--- src/rtl/module_pipe_stall_ctrl.sv ---
// Stall/flush controller for the RV32I pipeline: load-use hazards, branch flush,
// and a data-memory handshake FSM with timeout, plus a stall-cycle counter.
module module_pipe_stall_ctrl #(
  parameter int unsigned TIMEOUT = 16,
  parameter int unsigned CNT_W   = 32
) (
  input  logic             clk_i,
  input  logic             rst_i,
  input  logic [4:0]       rs1_d_i,
  input  logic [4:0]       rs2_d_i,
  input  logic [4:0]       rd_e_i,
  input  logic             load_e_i,
  input  logic             pcsrc_e_i,
  input  logic             memop_m_i,
  input  logic             mem_ack_i,
  output logic             mem_req_o,
  output logic             en_f_o,
  output logic             en_d_o,
  output logic             en_e_o,
  output logic             en_m_o,
  output logic             clr_d_o,
  output logic             clr_e_o,
  output logic             clr_w_o,
  output logic             mem_err_o,
  output logic [CNT_W-1:0] stall_cnt_o
);

  localparam int unsigned WC_W = $clog2(TIMEOUT + 1);

  typedef enum logic [1:0] {
    S_IDLE,
    S_WAIT,
    S_ERR
  } state_t;

  state_t          state;
  logic [WC_W-1:0] wait_cnt;
  logic            mem_stall;
  logic            lw_stall;

  always_comb begin
    mem_stall = 1'b0;
    mem_req_o = 1'b0;
    case (state)
      S_IDLE: begin
        mem_stall = memop_m_i & ~mem_ack_i;
        mem_req_o = memop_m_i;
      end
      S_WAIT: begin
        mem_stall = ~mem_ack_i;
        mem_req_o = 1'b1;
      end
      default: begin
        mem_stall = 1'b1;
        mem_req_o = 1'b0;
      end
    endcase
    if (rst_i) mem_req_o = 1'b0;
  end

  assign lw_stall = load_e_i && (rd_e_i != 5'd0) &&
                    ((rd_e_i == rs1_d_i) || (rd_e_i == rs2_d_i));

  // Memory stall freezes everything and bubbles M/W; hazard and branch wait their turn.
  always_comb begin
    en_f_o  = 1'b0;
    en_d_o  = 1'b0;
    en_e_o  = 1'b0;
    en_m_o  = 1'b0;
    clr_d_o = 1'b1;
    clr_e_o = 1'b1;
    clr_w_o = 1'b1;
    if (!rst_i) begin
      if (mem_stall) begin
        clr_d_o = 1'b0;
        clr_e_o = 1'b0;
        clr_w_o = 1'b1;
      end else begin
        en_f_o  = ~lw_stall;
        en_d_o  = ~lw_stall;
        en_e_o  = 1'b1;
        en_m_o  = 1'b1;
        clr_d_o = pcsrc_e_i;
        clr_e_o = lw_stall | pcsrc_e_i;
        clr_w_o = 1'b0;
      end
    end
  end

  always_ff @(posedge clk_i or posedge rst_i) begin
    if (rst_i) begin
      state       <= S_IDLE;
      wait_cnt    <= '0;
      mem_err_o   <= 1'b0;
      stall_cnt_o <= '0;
    end else begin
      case (state)
        S_IDLE: begin
          if (memop_m_i && !mem_ack_i) begin
            state    <= S_WAIT;
            wait_cnt <= WC_W'(1);
          end
        end
        S_WAIT: begin
          if (mem_ack_i) begin
            state    <= S_IDLE;
            wait_cnt <= '0;
          end else if (wait_cnt == WC_W'(TIMEOUT)) begin
            state     <= S_ERR;
            mem_err_o <= 1'b1;
          end else begin
            wait_cnt <= wait_cnt + WC_W'(1);
          end
        end
        default: state <= S_ERR;
      endcase
      if (!en_f_o && (stall_cnt_o != '1))
        stall_cnt_o <= stall_cnt_o + CNT_W'(1);
    end
  end

endmodule
--- config.mk ---
export PLATFORM = asap7
export DESIGN_NAME = module_pipe_stall_ctrl
export DESIGN_NICKNAME = d
export VERILOG_FILES = /design/src/rtl/module_pipe_stall_ctrl.sv
export SDC_FILE = /design/constraint.sdc
export NUM_CORES = 1
export LEC_CHECK = 0
export BUFFER_PORTS_ARGS = -buffer_cell BUFx2_ASAP7_75t_R
export CAP_MARGIN = 20
export CORE_MARGIN = 1
export CORE_UTILIZATION = 55
export CORNER = BC
export CTS_CLUSTER_DIAMETER = 20
export CTS_CLUSTER_SIZE = 25
export DETAILED_ROUTE_END_ITERATION = 6
export MAX_ROUTING_LAYER = M5
export PLACE_DENSITY_LB_ADDON = 0.05
export SYNTH_ARGS = -nofsm -noshare
export SYNTH_HDL_FRONTEND = slang
export SYNTH_SLANG_ARGS = --single-unit
--- constraint.sdc ---
# times in ps, capacitances in fF
create_clock -name clk_i -period 330 [get_ports clk_i]
set_input_delay 49.5 -clock clk_i [delete_from_list [all_inputs] [get_ports clk_i]]
set_output_delay 49.5 -clock clk_i [all_outputs]
set_load 10 [all_outputs]
Yosys cells after proc, flatten, opt, wreduce, memory -nomap -nowiden
Index checks and enable logic that the tools add are counted.
{ "totals": {"wordCells": 52, "mem_bits_ro": 0, "ramBits": 0, "mem_count": 0, "out_inout_bits": 41, "latchBits": 0, "register_bits": 40} }
{ "classes": {"div_mod_pow": 0, "add_sub_neg": 2, "reduce_logical": 13, "bitwise": 4, "n_mul": 0, "order_cmp": 0, "shift": 0, "eq_ne": 8, "n_mux": 21} }
{ "ops": {"columns": ["op", "count"], "rows": [
  ["adder 32 x 1 -> 32 bit (second input constant)", 1],
  ["inequality test 32 bit (second input constant)", 1],
  ["2-to-1 mux 5 bit", 3],
  ["2-to-1 mux 1 bit", 11],
  ["== test 5 bit", 2],
  ["one-hot mux 5 bit (2 select lines)", 1],
  ["2-to-1 mux 2 bit", 3],
  ["inequality test 3 bit (second input constant)", 2],
  ["AND reduction 3 bit", 2],
  ["adder 5 x 1 -> 5 bit (second input constant)", 1],
  ["== test 5 bit (second input constant)", 1],
  ["nonzero test 5 bit", 1],
  ["logical AND 1 bit", 4],
  ["one-hot mux 1 bit (2 select lines)", 2],
  ["one-hot mux 2 bit (2 select lines)", 1],
  ["== test 2 x 1 -> 1 bit (second input constant)", 1],
  ["zero test 1 bit", 2],
  ["zero test 2 bit", 1],
  ["inequality test 2 bit (second input constant)", 1],
  ["NOT 1 bit", 2],
  ["AND reduction 2 bit", 1],
  ["nonzero test 2 bit", 1],
  ["bitwise AND 1 bit", 1],
  ["logical OR 1 bit", 1],
  ["OR 1 bit", 1]
]} }

Longest topological paths before layout
Gate-level depths: netlist of the first run.
{ "depth": {"word_depth": 8, "ltp_mapped": 10, "depth_no_buf": 8} }

Worst setup path after synthesis of the first run
OpenSTA, ideal clock, no wires.
{ "synth_timing": {"kind": "input to register", "start": "input rst_i", "end": "register stall_cnt_o[23]", "setup_slack_ps": -22.3, "t_arrival_ps": 336.2, "setup_time_ps": 16.0, "stages": 8, "path_cell_list": "INVx1 NAND2x2 INVx2 AO32x1 BUFx6f BUFx12f OR5x1 XNOR2x1"} }
{ "synth_between": {"elab_chain_len": 3} }
{ "synth_lines": {"columns": ["item", "line", "rtl"], "rows": [
  ["from (decl)", "8", "input logic rst_i,"],
  ["2-to-1 mux 1 bit", "73", "if (!rst_i) begin"],
  ["zero test 1 bit", "117", "if (!en_f_o && (stall_cnt_o != '1))"],
  ["logical AND 1 bit", "117", null],
  ["to (signal assigned)", "118", "stall_cnt_o <= stall_cnt_o + CNT_W'(1);"],
  ["to (decl)", "25", "output logic [CNT_W-1:0] stall_cnt_o"]
]} }
Every way passes these cells.
A chain may end at the register's enable or synchronous reset.

Worst setup path after layout of the first run
{ "layout_timing": {"start": "register stall_cnt_o[8]", "end": "register stall_cnt_o[13]"} }
{ "layout_between": {"elab_chain_len": 2, "elab_cells_between_ends": 3, "classes_between": "add/sub: 1; eq/ne: 1; reduce/logical: 1"} }
{ "layout_lines": {"columns": ["item"], "rows": [
  ["branches (longest 2 deep; another with adder 32 x 1 -> 32 bit)"]
]} }
Several ways; the timed one is not identified.

==> impl_metrics.yaml, run 1 <==
timing:
  relSlewSlack_pct: 69.4
  min_period_ps: 285
  fmax_mhz: 3510
  grt_setup_unrepaired: "false"
  tightest_slew_ps: 97.8
  min_period_over_period_pct: 86.4
  fin_setup_tns_ps: 0
  skew_ps: 4.44
  finalMaxSlewViolations: 0
  final-setup-viol-count: 0
  finalHoldViolations: 0
critical_path:
  cp_max_fo: 23
  path_class: "reg -> reg"
  crit_chain: "OR5x1 > OR5x1 > NOR3x1 > AO32x1 > BUFx6f > OR3x4 > XNOR2x1"
  max_stage_delay_ps: 61
  crit_arrival_ps: 311
  critPathLaunch: "stall_cnt_o[8]"
  timing.rr.start: "stall_cnt_o[8]"
  reg2reg_depth: 7
  worst_setup_path_start_kind: "register"
  required_ps: 356
  crit-reg2reg-capture: "stall_cnt_o[13]"
  endpoint: "stall_cnt_o[13]"
  cp_slowest_cell: "DFFASRHQNx1"
  critPathCaptureType: "register"
  reg2reg_slack_ps: 45
  crit_path_frequent_cell: "OR5x1"
floorplanning:
  core_um2: 58.8
  io_pins: 62
  die_x_um: 9.84
  num_rows: 28
  die_h_um: 9.84
  dieArea_um2: 96.8
  initial_utilization_pct: 57.5
cts:
  cts_made_buffers: 5
  ctsResizeCount: 0
  postCtsSetupBuffers: 0
  insertion_delay_ps: 41
  cts_root_buf: "BUFx2"
  clock_sinks: 40
  cts_max_level: 2
  tritoncts: "done"
  cts.path.max_buffers: 2
  path_clk_slew_ps: 31
  cts_hold_buf: 0
power:
  p_comb_share_pct: 40.9
  vdd_drop_max_mv: 3.60
  seq_power_share_pct: 36.9
  p_leak_nw: 22.6
  switching_share_pct: 42.9
  p_switching_mw: 0.248
  p_int_mw: 0.331
  power_density_mw_per_mm2: 13900
  clkPwrFrac_pct: 22.2
  power_mw: 0.579
synthesis:
  async_flop_share_pct: 100
  yosysSeqAreaShare_pct: 44.8
  netlist_instances: 225
  yosysWarnings: 1
  synth_area_per_cell_um2: 0.150
  synth.distinct_cells: 33
  synth-seq-cells: 40
  syn_area_um2: 33.8
  ys.flop_type: "DFFASRHQNx1"
drt:
  routed_via_density: 5.89
  ant_nets: 0
  detail_route.first_pass.iterations: 3
  wirelength_um: 568
  post_drt_wl_per_cell_um: 1.48
  drt_iter0_drc: 42
  remaining_drc_errors: 0
  vias: 2260
place:
  routabilityCongestion: 0.584
  dp_hpwl_um: 449
  io_buffers: 61
global_routing:
  grt_pass1_vias: 2238
  grt_pass1_wl_um: 969
  grt_overflow: 0
  grt_usage_pct: 9.78
  grt_max_degree: 42
run_status:
  run_status: "finished clean"
finish:
  syn2layout_area_growth_pct: 23.3
  layout-drive-gt1-share_pct: 35.1
  num-fill-cells: 362
  nets: 348
  num_antenna_cells: 0
hold_path:
  hold_path_class: "in -> reg"
run:
  drv_cap: 0
-- cell type report --
| class | instances | area, um^2 | area share (%) |
|---|---|---|---|
| inverter | 44 | 1.95 | 4.69 |
| clock buffer | 7 | 0.831 | 1.99 |
| clock inverter | 1 | 0.102 | 0.245 |
| tap | 56 | 1.63 | 3.92 |
| sequential | 40 | 15.2 | 36.4 |
| timing repair buffer | 63 | 4.68 | 11.2 |
| multi-input combinational | 133 | 15.6 | 37.4 |
| tie | 40 | 1.75 | 4.20 |
-- power groups by stage --
stage	Combinational, mW	Clock (mW)	Sequential, mW
after floorplan	0.199	0	0.214
after global placement	0.236	0	0.217
after detailed placement	0.238	0	0.219
after CTS	0.238	0.130	0.214
after global routing	0.245	0.134	0.216
final	0.237	0.128	0.214
-- logic make-up (layout without fill, tap and decap cells) --
family / Yosys count / count (layout) / synth area share (%)
AOI/OAI and AO/OA: 33 / 33 / 9.83
and+or+nand+nor: 67 / 67 / 19.9
other: 1 / 40 / 0.129
DFF: 40 / 40 / 44.8
buffers and inverters: 51 / 115 / 8.93
xor gates and xnor gates: 33 / 33 / 16.4
-- stage by stage --
step | cells | util [%] | worst slack [ps] | instance area [um^2] | hold slack [ps]
after floorplan | 264 | - | 38.6 | 35.5 | 38.3
final | 384 | 70.9 | 44.9 | 41.7 | 32.7
after global routing | 384 | 70.9 | 34.3 | 41.7 | 31.2
after global placement | 376 | 69.3 | 52.3 | 40.8 | 39.3
after CTS | 384 | 70.9 | 46.2 | 41.7 | 32.2
after detailed placement | 376 | 69.3 | 52.1 | 40.8 | 39.7
-- state kept, by name, indices dropped and copies added (netlist names) --
name / flops
mem_err_o: 1
stall_cnt_o: 32
state: 2
wait_cnt: 5
-- synthesized netlist by cell type (3+ instances only) --
| cell type | n | share of area (%) |
|---|---|---|
| OAI21x1 | 5 | 1.7 |
| AOI21x1 | 3 | 1.0 |
| XOR2x2 | 9 | 4.3 |
| XNOR2x2 | 7 | 3.3 |
| OR4x1 | 12 | 3.6 |
| OR5x1 | 11 | 3.8 |
| OA21x2 | 8 | 2.4 |
| NOR2x1 | 8 | 2.1 |
| OR3x1 | 12 | 3.1 |
| INVx1 | 43 | 5.6 |
| DFFASRHQNx1 | 40 | 45 |
| AO21x1 | 14 | 3.6 |
| OR3x2 | 3 | 0.91 |
| XNOR2x1 | 16 | 8.3 |
| AND2x2 | 5 | 1.3 |
| OR2x2 | 5 | 1.3 |
-- how the worst min path moves through the flow --
stage               slack [ps]             from  depth (start not counted)               to
floorplan                   38  stall_cnt_o[30]                          1  stall_cnt_o[30]
global placement            39  stall_cnt_o[30]                          1  stall_cnt_o[30]
detailed placement          40  stall_cnt_o[30]                          1  stall_cnt_o[30]
CTS                         32        mem_ack_i                          3      wait_cnt[0]
global route                31        mem_ack_i                          3      wait_cnt[0]
finish                      33        mem_ack_i                          3      wait_cnt[0]
-- metal layers --
metal | up-vias | wire (um) | GRT usage (%) | part of all wire [%]
M7 | - | 0 | - | 0
M6 | 0 | 0 | - | 0
M5 | 0 | 22 | 2.86 | 3.9
M4 | 30 | 44 | 2.33 | 7.7
M3 | 128 | 273 | 14.1 | 48
M2 | 1220 | 229 | 17.7 | 40
M1 | 882 | - | - | -
-- placed cells by master (no fill, tap or decap), types with 2 or more instances in the layout --
cell type    instances
XOR2x2               9
AND3x1               2
XNOR2x1             16
BUFx2               66
OR2x2                5
OR4x1               12
AO21x1              14
NOR3x1               2
XNOR2x2              7
DFFASRHQNx1         40
NAND2x1              2
BUFx12               2
AND2x2               5
OR3x1               12
OA211x2              2
TIEHIx1             40
OR3x2                3
OR5x1               11
INVx1               42
NOR2x1               8
OA21x2               8
OAI21x1              5
AOI21x1              3
INVx2                2
-- worst max-delay path: cells and delay by family (launching register included) --
kind                      cells  cell delay (ps)
xor gates and xnor gates      1               15
buffers and inverters         1               28
and+or+nand+nor               4              117
DFF                           1               61
AOI/OAI and AO/OA             1               42
Power figures use the tool's default switching activity.
==> run 2: changes to the inputs <==
- CORE_ASPECT_RATIO: not set -> 1.5
- CTS_BUF_LIST: not set -> BUFx16f_ASAP7_75t_R
==> run 2 against run 1 <==
  * Maximum frequency grew 7.3%
  * Critical path depth is the same
  * Cell area grew 3.0%
  * Critical path type unchanged
  * Sequential cell count is the same
  * Die area grew 0.66%
==> impl_metrics.yaml, run 2 (synthesis gave the netlist of run 1 again) <==
critical_path:
  max_stage_delay_ps: 53
  critPathCaptureType: "register"
  path_class: "reg -> reg"
  crit-reg2reg-capture: "stall_cnt_o[18]"
  crit_arrival_ps: 284
  crit_path_frequent_cell: "OR5x1"
  cp_slowest_cell: "DFFASRHQNx1"
  timing.rr.start: "stall_cnt_o[1]"
  required_ps: 348
  crit_chain: "OR4x1 > OR5x1 > NOR3x1 > AO32x1 > BUFx6f > OR5x1 > XNOR2x2"
  reg2reg_slack_ps: 64
  cp_max_fo: 33
  worst_setup_path_start_kind: "register"
  reg2reg_depth: 7
timing:
  finalMaxSlewViolations: 0
  fmax_mhz: 3760
  setup_slack_ps: 64.3
  skew_ps: 2.82
  fin_setup_tns_ps: 0
  final-setup-viol-count: 0
  tightest_slew_ps: 89.6
  grt_setup_unrepaired: "false"
  relSlewSlack_pct: 72.0
  min_period_over_period_pct: 80.5
  finalHoldViolations: 0
  min_period_ps: 266
drt:
  routed_via_density: 5.60
  wirelength_um: 574
  post_drt_wl_per_cell_um: 1.44
  drt_iter0_drc: 84
  ant_nets: 0
  detail_route.first_pass.iterations: 4
  vias: 2228
  remaining_drc_errors: 0
place:
  routabilityCongestion: 0.562
  dp_hpwl_um: 452
  dp_slack_ps: 66.7
  io_buffers: 61
  dp_cells: 390
finish:
  reg_top3: "stall_cnt_o: 32 flops, wait_cnt: 5 flops, state: 2 flops"
  seq_area_um2: 15.2
  multi_input_area_um2: 15.6
  regMostFlops: "stall_cnt_o"
  final_cell_mix: "BUFx2, INVx1, DFFASRHQNx1, TIEHIx1, XNOR2x1"
  layout-drive-gt1-share_pct: 34.8
  nets: 348
  final_cell_count_no_fill: 398
  num_antenna_cells: 0
  syn2layout_area_growth_pct: 27.0
  largest_reg_flops: 32
  num-fill-cells: 347
  final_common_cell: "BUFx2"
hold_path:
  hold_start: "stall_cnt_o[30]"
  hold_path_end: "stall_cnt_o[30]"
  hold_depth: 1
  hold_path_class: "reg -> reg"
run:
  drv_cap: 0
run_status:
  run_status: "finished clean"
cts:
  cts.path.max_buffers: 2
  path_clk_slew_ps: 8
  tritoncts: "done"
  insertion_delay_ps: 32
  clock_sinks: 40
  cts_max_level: 2
  cts_made_buffers: 5
  cts_root_buf: "BUFx16f"
  ctsResizeCount: 0
  cts_hold_buf: 0
  postCtsSetupBuffers: 0
global_routing:
  grt_pass1_wl_um: 972
  grt_max_degree: 42
  grt_pass1_vias: 2269
  grt_overflow: 0
  grt_usage_pct: 10.0
power:
  vdd_drop_max_mv: 5.70
  power_density_mw_per_mm2: 15500
  p_leak_nw: 23.6
  power_mw: 0.667
floorplanning:
  dieArea_um2: 97.5
  io_pins: 62
  initial_utilization_pct: 56.2
  core_um2: 60.2
  num_rows: 35
  die_h_um: 11.6
  die_x_um: 8.40
[run 2: cell count changes in the layout (fill, tap and decap cells not counted), sizes merged]
cell / previous run / this run
INV: 45 / 47
BUF: 70 / 68
[run 2: through the flow]
stage / utilization [%] / instance area, um^2 / hold slack (ps)
2_1_floorplan: - / 35.5 / 38.3
3_3_place_gp: 68.4 / 41.2 / 39.7
3_5_place_dp: 68.4 / 41.2 / 39.5
4_1_cts: 71.3 / 43.0 / 39.9
5_1_grt: 71.3 / 43.0 / 41.1
6_report: 71.3 / 43.0 / 39.8
[run 2: report_power, final]
part	internal [mW]	switching, mW	leakage, nW	total [mW]
registers	0.183	0.0330	4.68	0.216
clock network	0.141	0.0747	1.73	0.216
logic	0.0854	0.150	17.2	0.236
[run 2: area by class of cell]
type	instances	area share (%)
multi-input combinational	133	36.3
sequential	40	35.3
timing repair buffer	63	10.9
tap	70	4.75
inverter	44	4.55
tie	40	4.07
clock buffer	5	3.73
clock inverter	3	0.407
[run 2: critical path, delay by kind of cell (launching register included)]
family,cells,cell delay (ps)
AND/OR/NAND/NOR,4,127
flip-flops,1,53
buffers and inverters,1,23
AO/OA/AOI/OAI,1,21
XOR/XNOR,1,21
[run 2: how the worst max path moves through the flow]
stage	startpoint	end	depth (start not counted)
after CTS	stall_cnt_o[1]	stall_cnt_o[18]	7
after detailed placement	rd_e_i[2]	stall_cnt_o[18]	8
after global routing	stall_cnt_o[0]	stall_cnt_o[18]	7
after floorplan	rst_i	stall_cnt_o[23]	8
final	stall_cnt_o[1]	stall_cnt_o[18]	7
after global placement	rd_e_i[2]	stall_cnt_o[18]	8
[run 2: metal layers]
layer	vias to the layer above	GRT usage (%)	routed length (um)
M7	-	-	0
M6	0	-	0
M5	0	2.85	26
M4	36	2.87	47
M3	111	16.5	310
M2	1204	15.3	190
M1	877	-	-
==> run 3: changes to the inputs <==
- clock period: 330 -> 245 ps (I/O delays scaled with it)
==> run 3 against run 2 <==
  * Clock-buffer cell count did not move
  * Wire length rose by 7.5%
  * Critical path type unchanged
  * Total power rose by 40%
  * Largest power group unchanged
==> impl_metrics.yaml, run 3 (synthesis gave the netlist of run 1 again) <==
run_status:
  run_status: "finished clean"
drt:
  route.m4.wl_um: 43
  ant_nets: 0
  route.m3.wl_um: 338
  detail_route.first_pass.iterations: 2
  wl_m2_um: 204
  vias: 2368
  drt_iter0_drc: 23
  wirelength_um: 617
  post_drt_wl_per_cell_um: 1.46
  routed_via_density: 5.61
  remaining_drc_errors: 0
place:
  place_area_um2: 43.3
  dp_slack_ps: -4.50
  dp_hpwl_um: 500
  dp_cells: 414
  routabilityCongestion: 0.605
  io_buffers: 61
cts:
  path_clk_slew_ps: 8
  tritoncts: "done"
  cts_hold_buf: 0
  clock_sinks: 40
  cts_root_buf: "BUFx16f"
  insertion_delay_ps: 31
  cts_max_level: 2
  cts_made_buffers: 5
  cts.path.max_buffers: 2
floorplanning:
  core_um2: 60.2
  dieArea_um2: 97.5
  die_h_um: 11.6
  num_rows: 35
  die_x_um: 8.40
  io_pins: 62
  initial_utilization_pct: 56.2
power:
  p_leak_nw: 26.1
  p_comb_share_pct: 40.7
  vdd_drop_max_mv: 7.04
  p_switching_mw: 0.354
  clkPwrFrac_pct: 30.3
  p_int_mw: 0.580
  seq_power_share_pct: 29.1
  switching_share_pct: 37.9
  power_density_mw_per_mm2: 20700
global_routing:
  grt_pass1_wl_mm: 1.04
  grt_usage_pct: 10.9
  grt_max_degree: 42
  grt_pass1_vias: 2387
  grt_overflow: 0
run:
  drv_cap: 0
timing:
  relSlewSlack_pct: 68.2
  final-setup-viol-count: 0
  min_period_over_period_pct: 97.6
  finalHoldViolations: 0
  skew_ps: 1.72
  setup_slack_ps: 5.86
  tightest_slew_ps: 102
  fmax_mhz: 4180
  min_period_ps: 239
  holdWs_ps: 32.8
  finalMaxSlewViolations: 0
  grt_setup_unrepaired: "true"
critical_path:
  crit_arrival_ps: 257
  critPathLaunch: "stall_cnt_o[12]"
  cp_max_fo: 9
  reg2reg_slack_ps: 6
  timing.rr.start: "stall_cnt_o[12]"
  worst_setup_path_start_kind: "register"
  crit-reg2reg-capture: "stall_cnt_o[6]"
  path_class: "reg -> reg"
  required_ps: 263
  critPathCaptureType: "register"
  reg2reg_depth: 7
  endpoint: "stall_cnt_o[6]"
finish:
  fin_util_pct: 75.0
  num-fill-cells: 316
  num_antenna_cells: 0
  nets: 373
  final_common_cell: "BUFx2"
  largest_reg_flops: 32
  final_cell_mix: "BUFx2, INVx1, DFFASRHQNx1, TIEHIx1, BUFx3"
  layout-drive-gt1-share_pct: 39.5
  final_area_um2: 45.2
  regMostFlops: "stall_cnt_o"
  reg_top3: "stall_cnt_o: 32 flops, wait_cnt: 5 flops, state: 2 flops"
  syn2layout_area_growth_pct: 33.6
  final_cell_count_no_fill: 422
hold_path:
  hold_path_class: "in -> reg"
[run 3: cell types whose count changed in the layout (fill, tap and decap cells not counted), sizes merged]
cell,before,now
BUF,68,93
INV,47,46
[run 3: through the flow]
step / total power, mW / TNS, ps
2_1_floorplan: 0.557 / -53.3
3_3_place_gp: 0.645 / 0
3_5_place_dp: 0.649 / -7.10
4_1_cts: 0.937 / 0
5_1_grt: 0.958 / -2.34
6_report: 0.934 / 0
[run 3: timing repair]
action | CTS | global route
resized for setup | 1 | 2
pin swaps | 1 | 1
setup buffers | 1 | 0
endpoints found under the hold margin | 0 | 0
endpoints found under the setup margin | 15 | 10
[run 3: worst min-delay path by stage]
stage | startpoint | endpoint | slack (ps) | cells past startpoint
after floorplan | stall_cnt_o[30] | stall_cnt_o[30] | 38 | 1
after detailed placement | stall_cnt_o[30] | stall_cnt_o[30] | 40 | 1
after global placement | stall_cnt_o[30] | stall_cnt_o[30] | 39 | 1
final | mem_ack_i | wait_cnt[0] | 33 | 3
after global routing | mem_ack_i | wait_cnt[0] | 32 | 3
after CTS | mem_ack_i | wait_cnt[0] | 32 | 3
[run 3: routing by layer]
layer  share of wire, %  GRT usage [%]  vias up
M6                    0              -        0
M5                  4.7           3.37        0
M3                   55           18.0      130
M4                  7.0           2.74       39
M2                   33           16.6     1267
M1                    -              -      932
M7                    0              -        -
[run 3: critical path, cell delays in order (launching register included)]
cell	delay (ps)
DFFASRHQNx1	42
OR5x1	38
OR5x1	43
NOR3x1	13
AO32x2	29
BUFx4f	20
OR3x1	16
XNOR2x2	21
[run 3: layout make-up]
type	instances	area, um^2	share of cell area [%]
tie cells	40	1.75	3.87
multi-input cells	133	15.6	34.5
clock buffers	5	1.60	3.55
inverters	44	2.00	4.42
flip-flops and latches	40	15.2	33.6
repair buffers	88	6.93	15.3
clock inverters	2	0.102	0.226
well taps	70	2.04	4.52
[run 3: power by group through the flow]
stage | Combinational, mW | Sequential [mW] | Clock, mW
detailed placement | 0.371 | 0.278 | 0
global placement | 0.368 | 0.277 | 0
global route | 0.392 | 0.273 | 0.292
finish | 0.380 | 0.271 | 0.283
floorplan | 0.268 | 0.289 | 0
CTS | 0.380 | 0.272 | 0.286
